### src/rtl/lcd_timing_gen.sv
// lcd_timing_gen: parametrised RGB-LCD sync/DE timing with one-cycle-ahead pixel request; colour bars with LCD_TEST_PATTERN_EN
module lcd_timing_gen #(
  parameter int H_SYNC   = 128,
  parameter int H_BACK   = 88,
  parameter int H_DISP   = 800,
  parameter int H_FRONT  = 40,
  parameter int V_SYNC   = 2,
  parameter int V_BACK   = 33,
  parameter int V_DISP   = 480,
  parameter int V_FRONT  = 10,
  parameter bit SYNC_POL = 1'b0,
  parameter int COORD_W  = 11,
  parameter int RGB_W    = 24
) (
  input  logic               clk,
  input  logic               rst_n,
  input  logic               en,
  input  logic               test_mode,
  input  logic [RGB_W-1:0]   pixel_data,
  output logic               data_req,
  output logic [COORD_W-1:0] pixel_xpos,
  output logic [COORD_W-1:0] pixel_ypos,
  output logic               lcd_hs,
  output logic               lcd_vs,
  output logic               lcd_de,
  output logic [RGB_W-1:0]   lcd_rgb,
  output logic               lcd_bl,
  output logic               frame_start
);
  localparam int H_TOTAL = H_SYNC + H_BACK + H_DISP + H_FRONT;
  localparam int V_TOTAL = V_SYNC + V_BACK + V_DISP + V_FRONT;
  localparam logic [COORD_W-1:0] H_LAST = COORD_W'(H_TOTAL - 1);
  localparam logic [COORD_W-1:0] V_LAST = COORD_W'(V_TOTAL - 1);
  localparam logic [COORD_W-1:0] H_S    = COORD_W'(H_SYNC);
  localparam logic [COORD_W-1:0] V_S    = COORD_W'(V_SYNC);
  localparam logic [COORD_W-1:0] H_A0   = COORD_W'(H_SYNC + H_BACK);
  localparam logic [COORD_W-1:0] H_A1   = COORD_W'(H_SYNC + H_BACK + H_DISP - 1);
  localparam logic [COORD_W-1:0] V_A0   = COORD_W'(V_SYNC + V_BACK);
  localparam logic [COORD_W-1:0] V_A1   = COORD_W'(V_SYNC + V_BACK + V_DISP - 1);
  localparam logic [COORD_W-1:0] ONE    = COORD_W'(1);
  logic [COORD_W-1:0] h_cnt, v_cnt;
  logic               h_wrap, v_wrap;
  logic [RGB_W-1:0]   colour;
  assign h_wrap     = h_cnt == H_LAST;
  assign v_wrap     = v_cnt == V_LAST;
  assign data_req   = h_cnt >= H_A0 && h_cnt <= H_A1 && v_cnt >= V_A0 && v_cnt <= V_A1;
  assign pixel_xpos = data_req ? h_cnt - H_A0 : '0;
  assign pixel_ypos = data_req ? v_cnt - V_A0 : '0;
`ifdef LCD_TEST_PATTERN_EN
  localparam int XW = COORD_W + 3;
  localparam int CW = RGB_W / 3;
  logic [2:0] bar;
  // bar = xpos*8/H_DISP by counting crossed bar boundaries
  always_comb begin
    bar = 3'd0;
    for (int k = 1; k < 8; k++)
      if ({pixel_xpos, 3'b000} >= XW'(k * H_DISP)) bar = bar + 3'd1;
  end
  assign colour = test_mode ? {{CW{~bar[1]}}, {CW{~bar[2]}}, {CW{~bar[0]}}} : pixel_data;
`else
  logic unused;
  assign unused = test_mode;
  assign colour = pixel_data;
`endif
  always_ff @(posedge clk) begin
    if (!rst_n) begin
      h_cnt       <= '0;
      v_cnt       <= '0;
      lcd_hs      <= ~SYNC_POL;
      lcd_vs      <= ~SYNC_POL;
      lcd_de      <= 1'b0;
      lcd_rgb     <= '0;
      lcd_bl      <= 1'b0;
      frame_start <= 1'b0;
    end else begin
      h_cnt       <= !en || h_wrap ? '0 : h_cnt + ONE;
      v_cnt       <= !en ? '0 : h_wrap ? (v_wrap ? '0 : v_cnt + ONE) : v_cnt;
      lcd_hs      <= en && h_cnt < H_S ? SYNC_POL : ~SYNC_POL;
      lcd_vs      <= en && v_cnt < V_S ? SYNC_POL : ~SYNC_POL;
      lcd_de      <= en && data_req;
      lcd_rgb     <= en && data_req ? colour : '0;
      lcd_bl      <= en;
      frame_start <= en && h_cnt == '0 && v_cnt == '0;
    end
  end
endmodule

### config.mk
export PLATFORM = asap7
export DESIGN_NAME = lcd_timing_gen
export DESIGN_NICKNAME = d
export VERILOG_FILES = /design/src/rtl/lcd_timing_gen.sv
export SDC_FILE = /design/constraint.sdc
export NUM_CORES = 1
export LEC_CHECK = 0
export BUFFER_PORTS_ARGS = -buffer_cell BUFx2_ASAP7_75t_R
export CAP_MARGIN = 10
export CORE_MARGIN = 1
export CORE_UTILIZATION = 45
export CORNER = TC
export DETAILED_ROUTE_END_ITERATION = 10
export MAX_ROUTING_LAYER = M5
export PLACE_DENSITY = 0.7
export SETUP_SLACK_MARGIN = 40.0
export SYNTH_ARGS = -nofsm -noshare
export SYNTH_HDL_FRONTEND = slang
export SYNTH_SLANG_ARGS = --single-unit
### constraint.sdc
# times in ps, capacitances in fF
create_clock -name clk -period 750 [get_ports clk]
set_input_delay 75 -clock clk [delete_from_list [all_inputs] [get_ports clk]]
set_output_delay 75 -clock clk [all_outputs]
set_load 2 [all_outputs]
### asap7_excerpts/config.mk
# Excerpt of asap7/config.mk
# A value set with ?= is a default, which the design's own settings replace.
export DONT_USE_CELLS          = *x1p*_ASAP7* *xp*_ASAP7*
export DONT_USE_CELLS          += SDF* ICG*
export IO_PLACER_H             ?= M4
export IO_PLACER_V             ?= M5
export MIN_ROUTING_LAYER       ?= M2
export MIN_CLK_ROUTING_LAYER   ?= M4
export MAX_ROUTING_LAYER       ?= M7
### asap7_excerpts/tech.lef
# Excerpt of asap7/lef/asap7_tech_1x_201209.lef
LAYER M2
  TYPE ROUTING ;
  DIRECTION HORIZONTAL ;
  WIDTH 0.018 ;
  PITCH 0.045 0.036 ;
END M2
LAYER M3
  TYPE ROUTING ;
  DIRECTION VERTICAL ;
  PITCH 0.036 ;
  WIDTH 0.018 ;
END M3
LAYER M4
  TYPE ROUTING ;
  DIRECTION HORIZONTAL ;
  PITCH 0.048 ;
  WIDTH 0.024 ;
END M4
LAYER M5
  TYPE ROUTING ;
  DIRECTION VERTICAL ;
  PITCH 0.048 ;
  WIDTH 0.024 ;
END M5
LAYER M6
  TYPE ROUTING ;
  DIRECTION HORIZONTAL ;
  PITCH 0.064 ;
  WIDTH 0.032 ;
END M6
LAYER M7
  TYPE ROUTING ;
  DIRECTION VERTICAL ;
  PITCH 0.064 ;
  WIDTH 0.032 ;
  TYPE ROUTING ;
  DIRECTION VERTICAL ;
END M7
# Excerpt of asap7/lef/asap7sc7p5t_28_R_1x_220121a.lef
SITE asap7sc7p5t
  CLASS CORE ;
  SIZE 0.054 BY 0.270 ;
END asap7sc7p5t
### asap7_excerpts/setRC.tcl
# Excerpt of asap7/setRC.tcl
# kohm/um and fF/um, for estimates until the routed wires are extracted.
set_layer_rc -layer M2 -resistance 4.62311E-02 -capacitance 1.84542E-01
set_layer_rc -layer M3 -resistance 3.63251E-02 -capacitance 1.53955E-01
set_layer_rc -layer M4 -resistance 2.03083E-02 -capacitance 1.89434E-01
set_layer_rc -layer M5 -resistance 1.93005E-02 -capacitance 1.71593E-01
set_layer_rc -layer M6 -resistance 1.18619E-02 -capacitance 1.76146E-01
set_layer_rc -layer M7 -resistance 1.25311E-02 -capacitance 1.47030E-01
set_wire_rc -signal -resistance 3.23151E-02 -capacitance 1.73323E-01
set_wire_rc -clock -resistance 5.13971E-02 -capacitance 1.44549E-01
### asap7_excerpts/cells.lib
/* Excerpt of the cell library that the flow read, with its values unchanged. It holds, for a
   selection of cell families, the type with the most instances after synthesis (run 1). Some cells
   of the worst setup path after synthesis (run 1) are included. Delay tables are given for some
   arcs of that path, cut to the rows and columns near its slews and loads. Where several tables fit
   an arc's edges, the slowest sets its delay; tables that set no delay on this path are left out.
   Units and nominal conditions, the same in each file, are given once. Other cells, attributes and
   tables are omitted. */
/* asap7/lib/NLDM/asap7sc7p5t_AO_RVT_TT_nldm_211120.lib.gz */
library (asap7sc7p5t_AO_RVT_TT_nldm_211120) {
  delay_model : table_lookup;
  capacitive_load_unit (1,ff);
  leakage_power_unit : "1pW";
  time_unit : "1ps";
  voltage_unit : "1V";
  input_threshold_pct_fall : 50;
  input_threshold_pct_rise : 50;
  nom_temperature : 25;
  nom_voltage : 0.7;
  output_threshold_pct_fall : 50;
  output_threshold_pct_rise : 50;
  slew_lower_threshold_pct_fall : 10;
  slew_lower_threshold_pct_rise : 10;
  slew_upper_threshold_pct_fall : 90;
  slew_upper_threshold_pct_rise : 90;
  operating_conditions (PVT_0P7V_25C) {
    process : 1;
    temperature : 25;
    voltage : 0.7;
  }
  lu_table_template (delay_template_7x7_x1) {
    variable_1 : input_net_transition;
    variable_2 : total_output_net_capacitance;
  }
  cell (AO31x2_ASAP7_75t_R) {
    area : 0.23328;
    pin (Y) {
      direction : output;
      function : "(A1 * A2 * A3) + (B)";
      max_capacitance : 92.16;
      timing () {
        related_pin : "A1";
        timing_sense : positive_unate;
        timing_type : combinational;
        cell_fall (delay_template_7x7_x1) {
          index_1 ("10, 20");
          index_2 ("1.44, 2.88");
          values ( \
            "19.5061, 22.535", \
            "21.9419, 24.963" \
          );
        }
      }
    }
    pin (A1) {
      direction : input;
      capacitance : 1.10756;
    }
    pin (A2) {
      direction : input;
      capacitance : 1.03094;
    }
    pin (A3) {
      direction : input;
      capacitance : 1.02065;
    }
    pin (B) {
      direction : input;
      capacitance : 0.911775;
    }
  }
}
/* asap7/lib/NLDM/asap7sc7p5t_INVBUF_RVT_TT_nldm_220122.lib.gz */
library (asap7sc7p5t_INVBUF_RVT_TT_nldm_211120) {
  lu_table_template (delay_template_7x7_x1) {
    variable_1 : input_net_transition;
    variable_2 : total_output_net_capacitance;
  }
  cell (BUFx2_ASAP7_75t_R) {
    area : 0.0729;
    leakage_power () {
      value : 136.426;
    }
    pin (Y) {
      direction : output;
      function : "A";
      max_capacitance : 92.16;
    }
    pin (A) {
      direction : input;
      capacitance : 0.534279;
    }
  }
  cell (BUFx6f_ASAP7_75t_R) {
    area : 0.1458;
    pin (Y) {
      direction : output;
      function : "A";
      max_capacitance : 184.32;
      timing () {
        related_pin : "A";
        timing_sense : positive_unate;
        timing_type : combinational;
        cell_fall (delay_template_7x7_x1) {
          index_1 ("10, 20, 40");
          index_2 ("2.88, 5.76, 11.52");
          values ( \
            "17.6858, 19.9362, 23.7036", \
            "21.2604, 23.4789, 27.2467", \
            "27.2737, 29.6023, 33.501" \
          );
        }
      }
    }
    pin (A) {
      direction : input;
      capacitance : 1.20287;
    }
  }
  cell (INVx1_ASAP7_75t_R) {
    area : 0.04374;
    leakage_power () {
      value : 51.1588;
    }
    pin (Y) {
      direction : output;
      function : "!A";
      max_capacitance : 46.08;
    }
    pin (A) {
      direction : input;
      capacitance : 0.619928;
    }
  }
}
/* asap7/lib/NLDM/asap7sc7p5t_OA_RVT_TT_nldm_211120.lib.gz */
library (asap7sc7p5t_OA_RVT_TT_nldm_211120) {
  lu_table_template (delay_template_7x7_x1) {
    variable_1 : input_net_transition;
    variable_2 : total_output_net_capacitance;
  }
  cell (OA211x2_ASAP7_75t_R) {
    area : 0.11664;
    pin (Y) {
      direction : output;
      function : "(A1 * B * C) + (A2 * B * C)";
      max_capacitance : 92.16;
      timing () {
        related_pin : "C";
        timing_sense : positive_unate;
        timing_type : combinational;
        when : "(A1 * A2 * B)";
        cell_fall (delay_template_7x7_x1) {
          index_1 ("5, 10");
          index_2 ("2.88, 5.76, 11.52");
          values ( \
            "41.0607, 47.5157, 58.1901", \
            "42.7264, 49.1665, 59.8445" \
          );
        }
      }
    }
    pin (A1) {
      direction : input;
      capacitance : 0.488092;
    }
    pin (A2) {
      direction : input;
      capacitance : 0.516908;
    }
    pin (B) {
      direction : input;
      capacitance : 0.393812;
    }
    pin (C) {
      direction : input;
      capacitance : 0.404454;
    }
  }
}
/* asap7/lib/NLDM/asap7sc7p5t_SEQ_RVT_TT_nldm_220123.lib */
library (asap7sc7p5t_SEQ_RVT_TT_nldm_220123) {
  lu_table_template (delay_template_7x7) {
    variable_1 : input_net_transition;
    variable_2 : total_output_net_capacitance;
  }
  cell (DFFHQNx1_ASAP7_75t_R) {
    area : 0.2916;
    leakage_power () {
      value : 229.737;
    }
    pin (QN) {
      direction : output;
      function : "IQN";
      max_capacitance : 46.08;
      timing () {
        related_pin : "CLK";
        timing_sense : non_unate;
        timing_type : rising_edge;
        cell_fall (delay_template_7x7) {
          index_1 ("5, 10");
          index_2 ("0.72, 1.44, 2.88");
          values ( \
            "45.3965, 50.6291, 58.9449", \
            "47.1353, 52.3665, 60.6831" \
          );
        }
      }
    }
    pin (CLK) {
      direction : input;
      capacitance : 0.474736;
    }
    pin (D) {
      direction : input;
      capacitance : 0.558822;
    }
    ff (IQN,IQNN) {
      clocked_on : "CLK";
      next_state : "!D";
    }
  }
}
/* asap7/lib/NLDM/asap7sc7p5t_SIMPLE_RVT_TT_nldm_211120.lib.gz */
library (asap7sc7p5t_SIMPLE_RVT_TT_nldm_211120) {
  lu_table_template (delay_template_7x7_x1) {
    variable_1 : input_net_transition;
    variable_2 : total_output_net_capacitance;
  }
  cell (AND2x2_ASAP7_75t_R) {
    area : 0.08748;
    pin (Y) {
      direction : output;
      function : "(A * B)";
      max_capacitance : 92.16;
      timing () {
        related_pin : "B";
        timing_sense : positive_unate;
        timing_type : combinational;
        cell_fall (delay_template_7x7_x1) {
          index_1 ("10, 20");
          index_2 ("1.44, 2.88");
          values ( \
            "20.6979, 23.8095", \
            "24.3725, 27.4639" \
          );
        }
      }
    }
    pin (A) {
      direction : input;
      capacitance : 0.483326;
    }
    pin (B) {
      direction : input;
      capacitance : 0.526322;
    }
  }
  cell (AND3x1_ASAP7_75t_R) {
    area : 0.08748;
    leakage_power () {
      value : 100.76;
    }
    pin (Y) {
      direction : output;
      function : "(A * B * C)";
      max_capacitance : 46.08;
    }
    pin (A) {
      direction : input;
      capacitance : 0.589755;
    }
    pin (B) {
      direction : input;
      capacitance : 0.553015;
    }
    pin (C) {
      direction : input;
      capacitance : 0.55229;
    }
  }
  cell (OR2x2_ASAP7_75t_R) {
    area : 0.08748;
    pin (Y) {
      direction : output;
      function : "(A) + (B)";
      max_capacitance : 92.16;
      timing () {
        related_pin : "B";
        timing_sense : positive_unate;
        timing_type : combinational;
        cell_fall (delay_template_7x7_x1) {
          index_1 ("5, 10, 20");
          index_2 ("1.44, 2.88");
          values ( \
            "22.7402, 26.1801", \
            "24.0987, 27.5225", \
            "27.3217, 30.7461" \
          );
        }
      }
    }
    pin (A) {
      direction : input;
      capacitance : 0.506717;
    }
    pin (B) {
      direction : input;
      capacitance : 0.520764;
    }
  }
  cell (OR3x1_ASAP7_75t_R) {
    area : 0.08748;
    leakage_power () {
      value : 98.7865;
    }
    pin (Y) {
      direction : output;
      function : "(A) + (B) + (C)";
      max_capacitance : 46.08;
    }
    pin (A) {
      direction : input;
      capacitance : 0.591509;
    }
    pin (B) {
      direction : input;
      capacitance : 0.553062;
    }
    pin (C) {
      direction : input;
      capacitance : 0.553348;
    }
  }
}
# Yosys cells after proc, flatten, opt, wreduce, memory -nomap -nowiden
# Index checks and enable logic that the tools add are counted.
# totals
regBits,51
output_inout_bits,52
elab_cells,41
# classes
n_addsub,4
order_cmp,6
n_eq_ne,2
muxes,5
bitwise,1
n_reduce_logical,15
# ops
operator,count
$mux W11,3
$add A11 B1 Y11 const B,2
$le A11 B10 Y1 const B,2
$logic_not A11 Y1,2
$eq A11 B10 Y1 const B,1
$eq A11 B11 Y1 const B,1
$ge A11 B6 Y1 const B,1
$ge A11 B8 Y1 const B,1
$lt A11 B2 Y1 const B,1
$lt A11 B8 Y1 const B,1
$sub A11 B6 Y11 const B,1
$sub A11 B8 Y11 const B,1
$logic_and A1 B1 Y1,8
$reduce_and A2 Y1,2
$mux W1,2
$reduce_or A2 Y1,1
$logic_not A1 Y1,1
$logic_or A1 B1 Y1,1
$not A1 Y1,1

# Depth between registers and ports, before layout
# Gate-level depths: netlist (run 1).
# logic_depth
word_depth,6
depth_mapped,7

# Worst setup path before layout (run 1)
# No wires, ideal clock.
# synth_timing
kind,reg-to-output
from,register v_cnt[1]
to,output port data_req
arrival_ps,234.3
path_slack_ps,440.7
stages_incl_launch_ff,8
n_path_buf,3
path_cell_list,DFFHQNx1 -> BUFx6f -> OR2x2 -> BUFx6f -> AO31x2 -> OA211x2 -> BUFx3 -> AND2x2
# synth_via
elab_chain_cells,3
elab_cells_between_ends,4
classes_between,order compare: 2; reduce/logical: 2
# synth_lines
element,line_no,source
start: declaration,41,"logic [COORD_W-1:0] h_cnt, v_cnt;"
start signal: assignment,77,v_cnt <= !en ? '0 : h_wrap ? (v_wrap ? '0 : v_cnt + ONE) : v_cnt;
$ge A11 B6 Y1,46,assign data_req = h_cnt >= H_A0 && h_cnt <= H_A1 && v_cnt >= V_A0 && v_cnt <= V_A1;
$logic_and A1 B1 Y1,46,
$logic_and A1 B1 Y1 (*),46,
end: declaration,20,"output logic data_req,"
# Mark *: on every way between the ends. The rest lies on a longest branch, timed or not.

# Worst setup path after layout (run 1)
# layout_timing
from,register v_cnt[0]
to,output port pixel_xpos[5]
# layout_via
elab_chain_cells,4
elab_cells_between_ends,5
classes_between,order compare: 2; mux: 1; reduce/logical: 2
# layout_lines
element,line_no,source
$ge A11 B6 Y1,46,
$logic_and A1 B1 Y1,46,
$logic_and A1 B1 Y1 (*),46,
$mux W11 (*),47,assign pixel_xpos = data_req ? h_cnt - H_A0 : '0;
end: declaration,21,"output logic [COORD_W-1:0] pixel_xpos,"
# Marked as above.

# Use of the excerpt's cells after synthesis (run 1)
# synth_cell_usage
cell_type,count,area_um2
DFFHQNx1,51,14.872
INVx1,41,1.793
AND3x1,34,2.974
AND2x2,13,1.137
OR3x1,12,1.050
BUFx2,11,0.802
OR2x2,10,0.875
BUFx6f,7,1.021
OA211x2,7,0.816
AO31x2,3,0.700
types not in the excerpt (23),119,13.195
total,308,39.235

# Slew, load and delay along the worst setup path after synthesis (run 1)
# No wires, ideal clock.
# synth_path_start
kind,reg-to-output
launch_clock_arrival_ps,0.0
# synth_arcs
cell_type,arc,edges,in_slew_ps,fanout,load_fF,arc_delay_ps,out_arrival_ps
DFFHQNx1,CLK -> QN,rise -> fall,0.0,1,1.20,47.2,47.2
BUFx6f,A -> Y,fall -> fall,22.9,10,7.08,25.2,72.4
OR2x2,B -> Y,fall -> fall,13.0,1,1.20,24.5,96.9
BUFx6f,A -> Y,fall -> fall,10.5,7,5.87,20.2,117.1
AO31x2,A1 -> Y,fall -> fall,11.4,2,0.85,18.6,135.7
OA211x2,C -> Y,fall -> fall,8.2,7,4.26,45.2,180.9
BUFx3,A -> Y,fall -> fall,25.0,10,5.32,29.0,209.9
AND2x2,B -> Y,fall -> fall,16.8,1,2.00,24.4,234.3
# synth_path_end
arrival_ps,234.3
required_ps,675.0
path_slack_ps,440.7

==> qor.csv, run 1 <==
metric,value,unit
status,"complete, no violations",
critical path arrival,428,ps
P&R area growth vs syn,14.3,%
CP endpoint kind,output pin,
DR vias,2759,
clock share of power,37.0,%
Net Sw Power,0.0302,mW
hold depth,2,
first-pass GRT wire length,1180,um
placed cell area,43.8,um2
clk slew on worst S/H paths,49,ps
DP HPWL,561,um
post-synth top area share,37.9,%
Routed Antenna Nets,0,
Avg Inst Size Synth,0.127,um2
Via density,6.40,
Clock Path Buffers,2,
Yosys top cell by area,DFFHQNx1,
"Setup Fix Bufs, Post-CTS",0,
Num CTS Buffers,5,
Fin Setup TNS,0,ps
Seq pwr share,58.9,%
I/O Pins,80,
Final GP Congestion,0.557,
clock tree sinks,51,
distinct cell type count after synthesis,33,
Core ar.,85.3,um2
clock skew,7.06,ps
Non-Filler Instances,431,
Slew headroom,53.2,%
final core utilization,52.6,%
CTS H-tree depth,2,
share of the yosys chip area belonging to registers,37.9,%
fmax,1.99,GHz
largest net degree at the start of global routing,44,
hold crit path type,input port to register,
unrepaired setup endpoints after global routing,no,
gr ovfl total,0,
FP Rows,34,
Reg area,14.9,um2
PortBufs,75,
share of cells above drive strength 1,43.3,%
WP data required,675,ps
Power Internal,0.106,mW
worst-path maximum fanout,43,
max-cap check violation count,0,
vias in the first global route,2486,
"Hold-fix buffers, CTS",0,
Setup CP Type,register to output pin,
mapped cell area,39.2,um2
Final WS setup,247,ps
combinational share of power,4.1,%
reg2reg path depth,4,
"top cells by area, synth","DFFHQNx1 38%, AND3x1 7.6%, AND3x2 5.5%",
final wirelength,754,um
DR iter-0 viols,105,
final-layout fill cell count,430,
PostCTS Resize Cnt,0,
routed len/inst,1.75,um
total power,0.137,mW
synthesis-stage register bit count,51,
Die ar.,129,um2
placed cell count,423,
fin crit share,67.0,%
synth warn,1,
fin area,44.8,um2
most used flip-flop cell after synthesis,DFFHQNx1,
Setup WS pre-CTS,329,ps
GRT Total Usage,9.34,%
DR DRC count,0,
Sw Ratio,22.1,%
"Min Clock Period, post-route",503,ps
CTS root buf,BUFx2,
Syn Inst Count,308,
clock latency on the worst-skew pair,60,ps
"Slew Viols, Final",0,
Antenna Cells,0,
drt pass-1 iters,2,
Hold WS,21.0,ps
die boundary width,11.3,um
Leakage,43.3,nW
CTS tree,built,
Die H,11.3,um
power density over cell area,3050,nW/um2
async set or reset register ratio after synthesis,0,%
commonest cells in the netlist,"51 x DFFHQNx1, 41 x INVx1, 34 x AND3x1",
Setup crit start kind,register,
multi-input logic area,19.6,um2
Initial Util,46.0,%
"setup slack, reg-to-reg",412,ps
worst-margin pin slew,150,ps
setup violators final,0,
Max rail drop VDD,1.18,mV
most frequent cell after synthesis,DFFHQNx1,
final hold violation count,0,
Post-layout nets,390,
==> sequential cells by signal, summed over array words and instances (netlist names) <==
| register | cells |
|---|---|
| lcd_vs | 1 |
| lcd_hs | 1 |
| lcd_bl | 1 |
| lcd_de | 1 |
| h_cnt | 11 |
| frame_start | 1 |
| v_cnt | 11 |
| lcd_rgb | 24 |
==> power groups by stage <==
stage	clock network (mW)	registers [mW]	logic, mW
2_1_floorplan	0	0.0840	0.00305
3_3_place_gp	0	0.0842	0.00549
3_5_place_dp	0	0.0842	0.00555
4_1_cts	0.0515	0.0804	0.00559
5_1_grt	0.0534	0.0805	0.00579
6_report	0.0506	0.0804	0.00559
==> cells by family (layout without fill, tap and decap cells) <==
logic type	count (synthesis)	count (layout)	synth area share [%]
other cells	1	3	0.111
simple gates	140	140	34.3
buf+inv	71	124	12.1
compound gates	33	33	10.6
flops	51	51	37.9
xor+xnor	12	12	4.91
==> layer usage <==
layer  GRT usage [%]  up-vias  routed length [um]
M4              2.41       28                  97
M1                 -     1132                   -
M2              17.4     1424                 301
M3              13.1      175                 329
M5              2.27        0                  25
M7                 -        -                   0
M6                 -        0                   0
==> cells in the final DEF (no fill, tap or decap), types with 2 or more instances in the layout <==
cell type  instances
AND2x2            13
AND3x2            21
NAND2x1           10
BUFx2             80
AND5x1             6
OAI21x1            6
NAND3x1            2
OA211x2            7
DFFHQNx1          51
AOI211x1           2
OR2x2             10
OR4x1              7
AO31x2             3
OR3x1             12
OA21x2             4
TIELOx1            3
AOI21x1            3
AO21x1             6
INVx1             41
OR5x1              2
XNOR2x2            4
AND3x1            34
XOR2x2             8
NOR2x1             9
AND4x1             9
NOR3x1             3
==> path summary, 6_finish.rpt <==
| check | startpoint | to |
|---|---|---|
| setup / recovery | v_cnt[0] | pixel_xpos[5] |
| hold / removal | pixel_data[2] | lcd_rgb[2] |
| setup reg to reg | v_cnt[0] | lcd_rgb[20] |
| hold reg to reg | h_cnt[7] | lcd_hs |
==> worst max-delay path: stages, from the launching register on <==
cell and delay (ps):
DFFHQNx1 97, OR2x2 51, AO31x2 24, OA211x2 83, OA211x2 74, BUFx2 24
==> layout make-up <==
class                           count  share of cell area, %
Sequential cell                    51                   33.2
Multi-Input combinational cell    185                   43.6
Timing Repair Buffer               75                   12.2
Inverter                           41                   4.00
Clock inverter                      1                  0.228
Clock buffer                        7                   2.05
Tie cell                            3                  0.293
Tap cell                           68                   4.42
Note: power is estimated with default switching activity, not from simulation.
==> run 2: changes to the inputs <==
==> constraint.sdc (replaced) <==
# times in ps, capacitances in fF
create_clock -name clk -period 505 [get_ports clk]
set_input_delay 50.5 -clock clk [delete_from_list [all_inputs] [get_ports clk]]
set_output_delay 50.5 -clock clk [all_outputs]
set_load 2 [all_outputs]
==> qor.csv, run 2 (synthesis gave the netlist of run 1 again) <==
metric,value,unit,change
CTS tree,built,,
final-layout fill cell count,419,,-2.6%
"Setup Fix Bufs, Post-CTS",0,,unchanged
Core ar.,85.3,um2,unchanged
CP startpoint,v_cnt[1],,
CP endpoint kind,output pin,,
Max rail drop VDD,1.26,mV,+6.3%
share of cells above drive strength 1,47.2,%,+3.9 points
clock share of power,31.5,%,-5.5 points
WP data required,455,ps,-221 ps
I/O Pins,80,,unchanged
clock latency on the worst-skew pair,58,ps,-2 ps
routed len/inst,1.77,um,+1.3%
Post-layout nets,415,,+6.4%
Largest Register,lcd_rgb,,
unrepaired setup endpoints after global routing,no,,
Initial Util,46.0,%,unchanged
Die ar.,129,um2,unchanged
r2r startpoint,v_cnt[1],,
CTS root buf,BUFx2,,
"Slew Viols, Final",0,,unchanged
worst-margin pin slew,109,ps,-40.3 ps
reg2reg path depth,4,,unchanged
Routed M2 length,325,um,+8.0%
Setup CP Type,register to output pin,,
PortBufs,75,,unchanged
Clock Path Buffers,2,,unchanged
fmax,2.30,GHz,
Antenna Cells,0,,unchanged
crit path capture,pixel_xpos[5],,
fin crit share,86.2,%,
vias in the first global route,2630,,+5.8%
drt pass-1 iters,2,,unchanged
"setup slack, reg-to-reg",203,ps,-209 ps
placed cell count,423,,unchanged
Via density,6.31,,-1.4%
fin area,46.4,um2,+3.6%
CTS H-tree depth,2,,unchanged
P&R area growth vs syn,18.4,%,
DP HPWL,556,um,-0.95%
placed cell area,43.8,um2,unchanged
gr ovfl total,0,,unchanged
largest net degree at the start of global routing,26,,-41%
worst-path maximum fanout,22,,-49%
DR vias,2878,,+4.3%
Slew headroom,65.8,%,+13 points
Num CTS Buffers,5,,unchanged
Setup crit start kind,register,,
Non-Filler Instances,456,,+5.8%
first-pass GRT wire length,1260,um,+6.4%
clk slew on worst S/H paths,48,ps,about the same
max-cap check violation count,0,,unchanged
FP Rows,34,,unchanged
setup violators final,0,,unchanged
Sw Ratio,23.4,%,+1.3 points
status,"complete, no violations",,
top flop regs,"lcd_rgb: 24 flops, h_cnt: 11 flops, v_cnt: 11 flops",,
Setup WS pre-CTS,113,ps,-216 ps
"commonest non-fill, non-tap cell in the layout",BUFx2,,
Power Internal,0.146,mW,+38%
power density over cell area,4110,nW/um2,+35%
GRT Total Usage,10.0,%,+0.68 points
routed wl M4,93,um,-4.1%
R2R Path End,lcd_rgb[10],,
Die H,11.3,um,unchanged
final wirelength,808,um,+7.2%
Final GP Congestion,0.555,,-0.32%
"Min Clock Period, post-route",435,ps,
Net Sw Power,0.0446,mW,+48%
DR DRC count,0,,unchanged
Leakage,44.8,nW,+3.3%
final hold violation count,0,,unchanged
most frequent cells in the layout,"104 x BUFx2, 50 x DFFHQNx1, 41 x INVx1, 34 x AND3x1, 21 x AND3x2",,
hold crit path type,input port to register,,
Routed Antenna Nets,0,,unchanged
combinational share of power,6.0,%,+1.9 points
max FFs per register,24,,unchanged
clock tree sinks,51,,unchanged
Fin Setup TNS,0,ps,unchanged
routed length on M3,362,um,+10%
DR iter-0 viols,75,,-29%
Seq pwr share,62.5,%,+3.6 points
clock skew,5.35,ps,-1.70 ps
critical path arrival,385,ps,-43 ps
die boundary width,11.3,um,unchanged
Final WS setup,69.7,ps,-178 ps
[run 2: layer usage]
metal / share of wire, % / GRT usage (%)
M7: 0 / -
M6: 0 / -
M5: 3.2 / 2.20
M4: 12 / 2.57
M3: 45 / 14.8
M2: 40 / 18.0
[run 2: power by group through the flow]
| stage | combinational (mW) | sequential (mW) | clock [mW] |
|---|---|---|---|
| global route | 0.0119 | 0.120 | 0.0635 |
| CTS | 0.0115 | 0.119 | 0.0612 |
| floorplan | 0.00452 | 0.125 | 0 |
| finish | 0.0115 | 0.119 | 0.0602 |
| global placement | 0.00814 | 0.125 | 0 |
| detailed placement | 0.00823 | 0.125 | 0 |
[run 2: final cells by class]
type / count / area (um2) / area share (%)
Clock buffer: 6 / 0.569 / 1.22
Timing Repair Buffer: 99 / 7.22 / 15.5
Tie cell: 3 / 0.131 / 0.283
Multi-Input combinational cell: 186 / 19.7 / 42.4
Sequential cell: 51 / 14.9 / 32.1
Inverter: 41 / 1.79 / 3.86
Tap cell: 68 / 1.98 / 4.27
Clock inverter: 2 / 0.175 / 0.377
[run 2: critical path, cell delays in order (launching register included)]
cell      delay (ps)
DFFHQNx1          95
OR2x2             52
AO31x2            26
OA211x2           68
OA211x2           58
BUFx2             23
[run 2: worst min-delay path by stage]
| stage | start | endpoint | cells after the start |
|---|---|---|---|
| finish | pixel_data[21] | lcd_rgb[21] | 3 |
| floorplan | pixel_data[0] | lcd_rgb[0] | 1 |
| detailed placement | pixel_data[2] | lcd_rgb[2] | 2 |
| global placement | pixel_data[0] | lcd_rgb[0] | 2 |
| global route | pixel_data[15] | lcd_rgb[15] | 3 |
| CTS | pixel_data[23] | lcd_rgb[23] | 3 |
[run 2: metrics by stage]
| step | utilization, % | hold WS [ps] | total power [mW] |
|---|---|---|---|
| 2_1_floorplan | - | 52.4 | 0.129 |
| 3_3_place_gp | 51.4 | 69.4 | 0.133 |
| 3_5_place_dp | 51.4 | 69.5 | 0.133 |
| 4_1_cts | 54.5 | 13.5 | 0.192 |
| 5_1_grt | 54.5 | 11.3 | 0.195 |
| 6_report | 54.5 | 15.0 | 0.191 |
[run 2: timing repair]
action                                  CTS  global route
resized for setup                         1             0
endpoints found under the setup margin    1             0
endpoints found under the hold margin    24             0
hold buffers                             24             0
